`config.mk`:
```
export PLATFORM = ihp-sg13g2
export DESIGN_NAME = prog_loader
export DESIGN_NICKNAME = d
export VERILOG_FILES = /design/src/rtl/mas16_pkg.sv /design/src/rtl/loader_buf.sv /design/src/rtl/prog_loader.sv
export SDC_FILE = /design/constraint.sdc
export NUM_CORES = 1
export LEC_CHECK = 0
export BUFFER_PORTS_ARGS = -buffer_cell sg13g2_buf_4
export CAP_MARGIN = 40
export CORE_MARGIN = 35
export CORE_UTILIZATION = 60
export DETAILED_ROUTE_END_ITERATION = 8
export PLACE_DENSITY = 0.8
export RECOVER_POWER = 100
export SYNTH_ARGS = -nofsm -noshare
export SYNTH_HDL_FRONTEND = slang
export SYNTH_HIERARCHICAL = 1
export SYNTH_SLANG_ARGS = --single-unit
```
`constraint.sdc`:
```
create_clock -name clk -period 2.2 [get_ports clk]
set_clock_uncertainty 0.1 [all_clocks]
set_input_delay 0.22 -clock clk [delete_from_list [all_inputs] [get_ports clk]]
set_output_delay 0.22 -clock clk [all_outputs]
set_load 0.1 [all_outputs]
```
`src/rtl/mas16_pkg.sv`:
```
// mas16_pkg: loader FSM state encoding and the default end-of-program word
package mas16_pkg;
  typedef enum logic [2:0] {IDLE, FILL, PRE_RST, BURST, RUN_RST, RUN} state_t;
  localparam logic [15:0] END_INSTR_DEF = 16'hf000;
endpackage

```
`src/rtl/loader_buf.sv`:
```
// loader_buf: DEPTHx16 program store (ports: clk/rstz, write we/waddr/wdata, registered read re/raddr/rdata, rdata is 0 when re is low)
module loader_buf #(
  parameter int DEPTH = 32,
  parameter int AW    = $clog2(DEPTH)
) (
  input  logic          clk,
  input  logic          rstz,
  input  logic          we,
  input  logic [AW-1:0] waddr,
  input  logic [15:0]   wdata,
  input  logic          re,
  input  logic [AW-1:0] raddr,
  output logic [15:0]   rdata
);
  logic [15:0] mem [DEPTH];
  always_ff @(posedge clk)
    if (we) mem[waddr] <= wdata;
  always_ff @(posedge clk or negedge rstz)
    if (!rstz) rdata <= '0;
    else rdata <= re ? mem[raddr] : '0;
endmodule

```
`src/rtl/prog_loader.sv`:
```
// prog_loader: buffers a host program then bursts it into the CPU (ports: clk/rstz, start/abort, host ld_data/ld_valid/ld_ready, CPU pg/pg_instr/cpu_rstz, status busy/done/err/count)
module prog_loader import mas16_pkg::*; #(
  parameter int          MAX_INSTR  = 32,
  parameter int          RST_CYCLES = 2,
  parameter logic [15:0] END_INSTR  = END_INSTR_DEF
) (
  input  logic                       clk,
  input  logic                       rstz,
  input  logic                       start,
  input  logic                       abort,
  input  logic [15:0]                ld_data,
  input  logic                       ld_valid,
  output logic                       ld_ready,
  output logic                       pg,
  output logic [15:0]                pg_instr,
  output logic                       cpu_rstz,
  output logic                       busy,
  output logic                       done,
  output logic                       err,
  output logic [$clog2(MAX_INSTR):0] count
);
  localparam int AW = $clog2(MAX_INSTR);
  localparam int CW = AW + 1;
  localparam int RW = $clog2(RST_CYCLES + 1);
  state_t state, nxt;
  logic [RW-1:0] rcnt;
  logic [AW-1:0] rd_idx, raddr;
  logic [CW-1:0] cnt_n;
  logic acc, full, rst_last, last, we, re, clr;
  always_comb begin
    acc = state == FILL && ld_valid && ld_ready;
    full = state == FILL && count == CW'(MAX_INSTR - 1);
    rst_last = rcnt == RW'(RST_CYCLES - 1);
    last = {1'b0, rd_idx} + CW'(1) == count;
    nxt = abort ? IDLE
        : state == IDLE ? (start ? FILL : IDLE)
        : state == FILL ? ((acc && ld_data == END_INSTR) || full ? PRE_RST : FILL)
        : state == PRE_RST ? (rst_last ? BURST : PRE_RST)
        : state == BURST ? (last ? RUN_RST : BURST)
        : state == RUN_RST ? (rst_last ? RUN : RUN_RST)
        : start ? FILL : RUN;
    we = !abort && (acc || full);
    clr = nxt == FILL && state != FILL;
    cnt_n = clr ? '0 : we ? count + CW'(1) : count;
    re = nxt == BURST;
    raddr = state == BURST ? rd_idx + AW'(1) : '0;
  end
  loader_buf #(.DEPTH(MAX_INSTR), .AW(AW)) u_buf (
    .clk(clk), .rstz(rstz), .we(we), .waddr(count[AW-1:0]),
    .wdata(full ? END_INSTR : ld_data), .re(re), .raddr(raddr), .rdata(pg_instr)
  );
  always_ff @(posedge clk or negedge rstz)
    if (!rstz) begin
      state <= IDLE;
      rcnt <= '0;
      rd_idx <= '0;
      count <= '0;
      err <= 1'b0;
      ld_ready <= 1'b0;
      pg <= 1'b1;
      cpu_rstz <= 1'b0;
      busy <= 1'b0;
      done <= 1'b0;
    end else begin
      state <= nxt;
      rcnt <= nxt == state && (state == PRE_RST || state == RUN_RST) ? rcnt + RW'(1) : '0;
      rd_idx <= state == BURST ? rd_idx + AW'(1) : '0;
      count <= cnt_n;
      err <= clr ? 1'b0 : err | (full && !abort);
      ld_ready <= nxt == FILL && cnt_n < CW'(MAX_INSTR - 1);
      pg <= !(nxt == RUN_RST || nxt == RUN);
      cpu_rstz <= !(nxt == PRE_RST || nxt == RUN_RST);
      busy <= !(nxt == IDLE || nxt == RUN);
      done <= nxt == RUN;
    end
endmodule

```
==> run_results.csv, run 1 <==
group,metric,value,unit
layout,syn_to_final_growth,16.75,%
clock_network,insertion_delay,0.33,ns
grt,grt_pass1_wl,130100,um
yosys,syn_area_per_cell,27.66,um2
power_and_ir_drop,pwr-share-comb,2.5,%
floorplan,well_tap_count,0,
sta,drv_fanout,1,
yosys,synthesis.area,48450,um2
worst_setup_path,endpoint_kind,"register",
worst_setup_path,crit_fanout,7,
sta,final_hold_viol_count,0,
detailed_routing,wl_per_cell,34.21,um
sta,setup_ws,0.1477,ns
layout,drive_above_1_share,10.64,%
floorplan,dieArea,125400,um2
detailed_routing,top_layer,"Metal5",
layout,final_cell_mix,"mux2_1 (554), dfrbpq_1 (550), tiehi (512), buf_1 (204), mux4_1 (122)",
yosys,post_synth_num_cell_types,37,
place,gp_congestion,0.5180,
detailed_routing,wl_metal2,44810,um
grt,grt-ovfl-total,0,
status,violations,"max-fanout violations",
clock_network,cts.htree.levels,4,
yosys,syn_inst,1752,
detailed_routing,vias,15380,
floorplan,ios,49,
detailed_routing,route.detailed.drc,0,
detailed_routing,drt_iter0_drc,721,
layout,final_core_util,71.29,%
floorplan,die_height,354.2,um
yosys,seq_area_frac_synth,55.61,%
sta,tightestPinTransition,0.5081,ns
min_path,hold_path.class,"primary input to register",
sta,setup_viol,0,
power_and_ir_drop,p_leak,1.863,uW
detailed_routing,ant_nets,0,
clock_network,clk_pin_slew_worst_paths,0.03,ns
clock_network,ctsLongestPathBuffers,3,
worst_setup_path,start_kind,"register",
sta,relSlewSlack,79.74,%
sta,fmax,487.3,MHz
clock_network,tritoncts,"built",
worst_setup_path,rrSetupSlack,0.15,ns
layout,layout_commonest_cell,"mux2_1",
detailed_routing,metal4_length,1719,um
worst_setup_path,worstSetupPathType,"register to register",
detailed_routing,drt_first_pass_iters,5,
place,io_buffer_count,48,
worst_setup_path,crit_arrival,2.16,ns
sta,drv_slew,0,
clock_network,root_buffer,"buf_16",
grt,grt_pass1_vias,16938,
place,hpwl,65630,um
floorplan,die_x,354.2,um
detailed_routing,drt-total-wl,86150,um
sta,finalCritPeriodShare,93.28,%
grt,grt_max_degree,17,
grt,antenna_found_initial,0,
power_and_ir_drop,pwr-share-clk,39.7,%
place,dpl-instance-area,52250,um2
place,pre_cts_ws,-0.6017,ns
power_and_ir_drop,cellPowerDensity,421.0,nW/um2
power_and_ir_drop,p_total,23820,uW
yosys,yosys_warnings,4,
floorplan,rows,74,
power_and_ir_drop,ir_worst_vdd,0.007687,V
grt,grtUsageTotal,8.803,%
yosys,ys_seq_elements,550,
sta,fin_crit,2.052,ns
detailed_routing,route.metal3.wl,39610,um
layout,fin_area,56570,um2
sta,rsz0062_at_grt,"true",
floorplan,core,79350,um2
detailed_routing,viasPerCell,6.108,
worst_setup_path,worst_ep_required_time,2.31,ns
power_and_ir_drop,sw_frac_of_total,14.49,%
layout,diodes,0,
clock_network,cts_made_buffers,86,
run,maxCapViolations,0,
clock_network,cts.sinks,550,
layout,fin_nets,2529,
status,outcome,"finished with violations",
power_and_ir_drop,p_switching,3450,uW
power_and_ir_drop,power.share.sequential,57.8,%
sta,fin_hold_ws,0.1107,ns
floorplan,start_util,61.06,%
power_and_ir_drop,intPower,20360,uW
## flip-flops by register name, indices dropped and copies added, names as in the netlist, 2 cells and up
register,cells
rd_idx,5
rcnt,2
u_buf/mem,512
count,6
state,3
u_buf/rdata,16
## cells in the mapped netlist, drive strengths merged
cell / n / share of area, %
a22oi: 16 / 0.36
buf: 197 / 7.7
and4: 1 / 0.030
xor2: 8 / 0.24
a221oi: 12 / 0.36
mux2: 555 / 21
nor2b: 31 / 0.60
nand4: 5 / 0.11
dfrbpq: 550 / 56
a21oi: 20 / 0.41
nand2: 23 / 0.37
and2: 19 / 0.36
nand3b: 7 / 0.18
nand3: 15 / 0.28
nor3: 6 / 0.11
nand2b: 22 / 0.46
inv: 12 / 0.13
o21ai: 28 / 0.52
xnor2: 6 / 0.18
or3: 2 / 0.052
tiehi: 1 / 0.015
or2: 8 / 0.15
and3: 2 / 0.052
a21o: 1 / 0.026
mux4: 122 / 9.6
nor4: 11 / 0.25
nor2: 72 / 1.1
## logic make-up (layout without fill, tap and decap cells)
group,count (synthesis),after routing,share of synthesized area [%]
other,1,512,0.01498
AOI/OAI and AO/OA,77,77,1.676
and+or+nand+nor,224,224,4.097
muxes,677,677,30.38
buffers and inverters,209,464,7.800
DFF,550,550,55.61
xor gates and xnor gates,14,14,0.4194
## routing by layer
layer   vias up  track usage [%]
Metal1     7911                -
Metal2     7211            20.86
Metal3      256            14.79
Metal4        2           0.1259
Metal5        -                0
## path summary, 6_finish.rpt
kind                            start          endpoint  depth (start not counted)
setup reg to reg             ld_ready   u_buf/rdata[10]                         12
hold / removal             ld_data[0]  u_buf/mem[20][0]                          3
setup / recovery             ld_ready   u_buf/rdata[10]                         12
min in group asynchronous        rstz              busy                          2
hold reg to reg               rcnt[0]           rcnt[0]                          1
max in group asynchronous        rstz   u_buf/rdata[13]                          4
## timing repair
action / 4_1_cts / 5_1_grt
endpoints found under the setup margin: 22 / 44
pin swaps: 3 / 2
resized for setup: 3 / 3
hold buffers: 2 / 0
endpoints found under the hold margin: 5 / 0
setup buffers: 3 / 2
## worst max-delay path, cell delays in order, from the launching register on
cell	delay (ns)
dfrbpq_1	0.20
nand2_2	0.06
buf_8	0.09
nor4_2	0.41
nand4_1	0.20
buf_2	0.14
o21ai_1	0.14
nor2_2	0.11
nor2b_2	0.15
o21ai_1	0.08
nor4_1	0.07
a221oi_1	0.10
nor2b_1	0.06
## power groups by stage
stage / Combinational [uW] / Sequential [uW] / Clock, uW
detailed placement: 565 / 13900 / 0
finish: 592 / 13800 / 9450
global route: 652 / 13800 / 9840
global placement: 555 / 13900 / 0
CTS: 573 / 13800 / 9490
floorplan: 398 / 13900 / 0
## stage by stage
step	TNS, ns	instances
3_3_place_gp	-11.08	2413
5_1_grt	-0.1372	2518
2_1_floorplan	0	2263
4_1_cts	0	2516
6_report	0	2518
3_5_place_dp	-9.336	2413
## area by class of cell
type / count / area, um2
multi-input combinational: 992 / 17750
clock buffer: 97 / 4400
clock inverter: 1 / 7.258
sequential: 550 / 26940
timing repair buffer: 354 / 3683
inverter: 12 / 65.32
tie: 512 / 3716
fill: 3131 / 22790
Power figures use the tool's default switching activity.
==> inputs of run 2 (changes only) <==
- PLACE_DENSITY: 0.8 -> 0.78
==> run 2 against run 1 <==
Cell count fell by 0.20%. Power hardly changed. Non-clock buffer count is 5 lower. Clock power about the same. Largest power group unchanged. Sequential power hardly changed. The flow still finishes with violations (max-fanout violations). Count of clock-buffer cells in the layout unchanged. First-iteration DRC count rose by 12%. Die area did not move. Maximum frequency down 1.3%. Register-to-register slack worse by 0.03 ns. Highest routed layer unchanged.
==> run_results.csv, run 2 (synthesis results as in run 1) <==
group,metric,value,unit
min_path,hold_path.class,"primary input to register",
layout,diodes,0,
clock_network,cts_made_buffers,86,
status,outcome,"finished with violations",
layout,syn_to_final_growth,16.22,%
detailed_routing,drt_iter0_drc,804,
sta,fin_crit,2.079,ns
worst_setup_path,worst_ep_required_time,2.30,ns
sta,setup_ws,0.1205,ns
grt,grt_max_degree,17,
detailed_routing,route.detailed.drc,0,
detailed_routing,vias,15556,
layout,largest_register_ffs,512,
worst_setup_path,endpoint_kind,"register",
clock_network,cts.htree.levels,4,
layout,fin_nets,2524,
sta,tightestPinTransition,0.6447,ns
grt,grtUsageTotal,9.008,%
place,pre_cts_ws,-0.5991,ns
floorplan,die_x,354.2,um
grt,antenna_found_initial,0,
worst_setup_path,start_kind,"register",
detailed_routing,ant_nets,0,
floorplan,core,79350,um2
sta,final_hold_viol_count,0,
floorplan,rows,74,
clock_network,root_buffer,"buf_16",
floorplan,dieArea,125400,um2
sta,fin_hold_ws,0.1078,ns
power_and_ir_drop,cellPowerDensity,423.2,nW/um2
place,io_buffer_count,48,
clock_network,clk_pin_slew_worst_paths,0.02,ns
clock_network,tritoncts,"built",
place,hpwl,66430,um
clock_network,ctsLongestPathBuffers,3,
sta,fmax,480.9,MHz
detailed_routing,wl_per_cell,35.33,um
power_and_ir_drop,p_leak,1.870,uW
layout,final_cell_mix,"mux2_1 (554), dfrbpq_1 (550), tiehi (512), buf_1 (224), mux4_1 (122)",
place,gp_congestion,0.5219,
layout,reg_top3,"u_buf/mem x512, u_buf/rdata x16, count x6",
sta,drv_slew,0,
detailed_routing,viasPerCell,6.190,
clock_network,insertion_delay,0.33,ns
status,violations,"max-fanout violations",
detailed_routing,drt-total-wl,88770,um
worst_setup_path,crit_arrival,2.18,ns
layout,largest_register,"u_buf/mem",
worst_setup_path,worstSetupPathType,"register to register",
floorplan,start_util,61.06,%
grt,grt_pass1_wl,131900,um
worst_setup_path,crit_fanout,8,
sta,drv_fanout,1,
run,maxCapViolations,0,
floorplan,ios,49,
grt,grt_pass1_vias,16841,
sta,finalCritPeriodShare,94.52,%
layout,layout_commonest_cell,"mux2_1",
grt,grt-ovfl-total,0,
floorplan,die_height,354.2,um
layout,drive_above_1_share,9.670,%
power_and_ir_drop,ir_worst_vdd,0.004907,V
sta,setup_viol,0,
clock_network,cts.sinks,550,
sta,relSlewSlack,74.29,%
layout,fill_cells,3159,
detailed_routing,drt_first_pass_iters,5,
floorplan,well_tap_count,0,
run 2: cell types whose count changed in the layout (fill, tap and decap cells not counted), sizes merged:
cell and delta:
buf -5
run 2: final cells by class:
type / count / area [um2] / area share (%)
Sequential cell: 550 / 26940 / 47.85
Multi-Input combinational cell: 992 / 17750 / 31.51
Clock buffer: 97 / 4400 / 7.814
Inverter: 12 / 65.32 / 0.1160
Timing Repair Buffer: 349 / 3433 / 6.096
Tie cell: 512 / 3716 / 6.599
Clock inverter: 1 / 7.258 / 0.01289
run 2: critical path, cell delays in order (launching register included):
cell      delay, ns
dfrbpq_1       0.28
and4_1         0.25
nand2_1        0.10
a21oi_2        0.12
nand3_1        0.13
buf_1          0.22
nor2_1         0.16
buf_8          0.12
buf_1          0.25
mux2_1         0.23
run 2: stage by stage:
stage | setup TNS [ns] | power (uW) | util (%) | cells | area [um2]
2_1_floorplan | 0 | 14280 | - | 2263 | 52160
3_3_place_gp | -7.600 | 14440 | 65.80 | 2407 | 52210
3_5_place_dp | -9.121 | 14450 | 65.80 | 2407 | 52210
4_1_cts | 0 | 23850 | 71.43 | 2508 | 56680
5_1_grt | -0.004036 | 24260 | 70.97 | 2513 | 56310
6_report | 0 | 23830 | 70.97 | 2513 | 56310
run 2: path summary, 6_finish.rpt:
| path | startpoint | to | slack, ns | cells past startpoint |
|---|---|---|---|---|
| worst max-delay path | count[1] | u_buf/mem[11][14] | 0.12 | 9 |
| worst min-delay path | start | busy | 0.11 | 4 |
| worst max register to register | count[1] | u_buf/mem[11][14] | 0.12 | 9 |
| worst min register to register | rcnt[0] | rcnt[0] | 0.17 | 1 |
| max in group asynchronous | rstz | u_buf/rdata[5] | 0.91 | 4 |
| min in group asynchronous | rstz | pg | 0.52 | 2 |
run 2: timing repair:
item	CTS	global route
hold buffers	2	0
gates resized for setup	3	6
endpoints found under the setup margin	21	19
pin swaps	2	3
setup buffers	1	5
gates cloned	0	0
endpoints found under the hold margin	7	0
run 2: layer usage:
metal / vias up / global-route usage, % / wire, um
Metal1: 7900 / - / -
Metal2: 7400 / 21.46 / 46810
Metal3: 254 / 15.05 / 40280
Metal4: 2 / 0.1127 / 1648
Metal5: - / 0 / 38
run 2: where the power goes:
group	internal [uW]	total, uW	switching (uW)
Sequential	13700	13800	57.3
Clock	6400	9460	3060
Combinational	247	598	351
Total	20400	23800	3470
==> inputs of run 3 (changes only) <==
- RECOVER_POWER: 100 -> 25
==> run 3 against run 2 <==
The run still ends with max-fanout violations unresolved. Non-clock buffer count did not move. Largest cell class unchanged. Via count rose by 0.31%. Clock power barely moved. Global-route usage did not move. Register-to-register slack improved by 0.04 ns. Utilization rose by 0.23 points. Worst setup slack improved by 0.044 ns.
==> run_results.csv, run 3 (synthesis results as in run 1) <==
group,metric,value,unit
place,gp_congestion,0.5219,
sta,finalCritPeriodShare,92.54,%
power_and_ir_drop,power.share.sequential,57.8,%
place,io_buffer_count,48,
clock_network,insertion_delay,0.32,ns
worst_setup_path,worstSetupPathType,"register to register",
grt,grt_max_degree,17,
detailed_routing,wl_per_cell,35.30,um
power_and_ir_drop,p_leak,1.867,uW
layout,syn_to_final_growth,16.60,%
clock_network,cts.htree.levels,4,
power_and_ir_drop,p_switching,3468,uW
floorplan,start_util,61.06,%
layout,reg_top3,"u_buf/mem x512, u_buf/rdata x16, count x6",
run,maxCapViolations,0,
layout,largest_register,"u_buf/mem",
detailed_routing,drt_iter0_drc,832,
worst_setup_path,worst_ep_required_time,2.30,ns
power_and_ir_drop,ir_worst_vdd,0.004906,V
sta,drv_slew,0,
layout,layout_commonest_cell,"mux2_1",
clock_network,ctsLongestPathBuffers,3,
place,dpl-instance-area,52210,um2
sta,tightestPinTransition,0.6168,ns
floorplan,ios,49,
clock_network,root_buffer,"buf_16",
grt,grt_pass1_wl,131900,um
layout,final_cells,2513,
power_and_ir_drop,pwr-share-comb,2.5,%
layout,largest_register_ffs,512,
sta,drv_fanout,1,
floorplan,rows,74,
detailed_routing,drt_first_pass_iters,4,
worst_setup_path,endpoint_kind,"register",
detailed_routing,drt-total-wl,88710,um
sta,fmax,491.2,MHz
sta,fin_crit,2.036,ns
sta,final_hold_viol_count,0,
layout,fin_nets,2524,
detailed_routing,ant_nets,0,
detailed_routing,vias,15604,
floorplan,die_x,354.2,um
status,outcome,"finished with violations",
floorplan,well_tap_count,0,
sta,setup_ws,0.1641,ns
place,pre_cts_ws,-0.5991,ns
min_path,hold_path.class,"primary input to register",
layout,fin_area,56500,um2
status,violations,"max-fanout violations",
worst_setup_path,start_kind,"register",
power_and_ir_drop,pwr-share-clk,39.7,%
worst_setup_path,crit_arrival,2.13,ns
clock_network,clk_pin_slew_worst_paths,0.02,ns
sta,setup_viol,0,
layout,diodes,0,
floorplan,core,79350,um2
floorplan,dieArea,125400,um2
grt,grt-ovfl-total,0,
power_and_ir_drop,cellPowerDensity,421.9,nW/um2
place,hpwl,66430,um
layout,final_core_util,71.20,%
sta,relSlewSlack,75.40,%
power_and_ir_drop,intPower,20370,uW
clock_network,cts_made_buffers,86,
clock_network,cts.sinks,550,
floorplan,die_height,354.2,um
place,post-place-cells,2407,
worst_setup_path,crit_fanout,8,
clock_network,tritoncts,"built",
power_and_ir_drop,sw_frac_of_total,14.55,%
layout,final_cell_mix,"mux2_1 (554), dfrbpq_1 (550), tiehi (512), buf_1 (211), mux4_1 (122)",
layout,drive_above_1_share,10.19,%
grt,grtUsageTotal,9.008,%
grt,antenna_found_initial,0,
detailed_routing,viasPerCell,6.209,
grt,grt_pass1_vias,16841,
detailed_routing,route.detailed.drc,0,
## run 3: what timing repair did
item                                    CTS  global route
pin swaps                                 2             3
hold buffers                              2             0
endpoints found under the setup margin   21            19
gates resized for setup                   3             6
setup buffers                             1             5
cloned                                    0             0
hold endpoints to repair                  7             0
## run 3: critical path, stage by stage (launching register included)
cell and delay (ns):
dfrbpq_1 0.28, and4_1 0.25, nand2_1 0.10, a21oi_2 0.12, nor2b_2 0.15, nand2_1 0.06
buf_2 0.15, nor2_1 0.33, buf_2 0.20, mux2_1 0.18
## run 3: layout make-up
class | instances | area (um2)
Clock inverter | 1 | 7.258
Sequential cell | 550 | 26940
Multi-Input combinational cell | 992 | 17750
Tie cell | 512 | 3716
Inverter | 12 | 65.32
Timing Repair Buffer | 349 | 3616
Fill cell | 3133 | 22860
Clock buffer | 97 | 4400
## run 3: through the flow
step	hold WS, ns	power, uW	setup TNS, ns
global route	0.06100	24260	-0.004036
global placement	0.1561	14440	-7.600
finish	0.1093	23840	0
floorplan	0.1460	14280	0
CTS	0.04969	23850	0
detailed placement	0.1646	14450	-9.121
## run 3: power groups by stage
stage                     combinational (uW)  sequential [uW]  clock (uW)
after floorplan                          398            13900           0
after global placement                   561            13900           0
after detailed placement                 569            13900           0
after CTS                                579            13800        9490
after global routing                     658            13800        9820
final                                    600            13800        9460
## run 3: routing by layer
metal	wire (um)	share of wire, %	GRT usage, %	up-vias
Metal5	48	0.054	0	-
Metal4	2072	2.3	0.1127	5
Metal3	40260	45	15.05	298
Metal2	46330	52	21.46	7394
Metal1	-	-	-	7907
## run 3: worst paths after layout
path / startpoint / end / slack (ns) / cells after the start
max in group asynchronous: rstz / u_buf/rdata[5] / 0.90 / 4
min reg2reg: rcnt[0] / rcnt[0] / 0.17 / 1
max: count[4] / u_buf/mem[1][6] / 0.16 / 9
min in group asynchronous: rstz / pg / 0.52 / 2
max reg2reg: count[4] / u_buf/mem[1][6] / 0.16 / 9
min: start / busy / 0.11 / 4
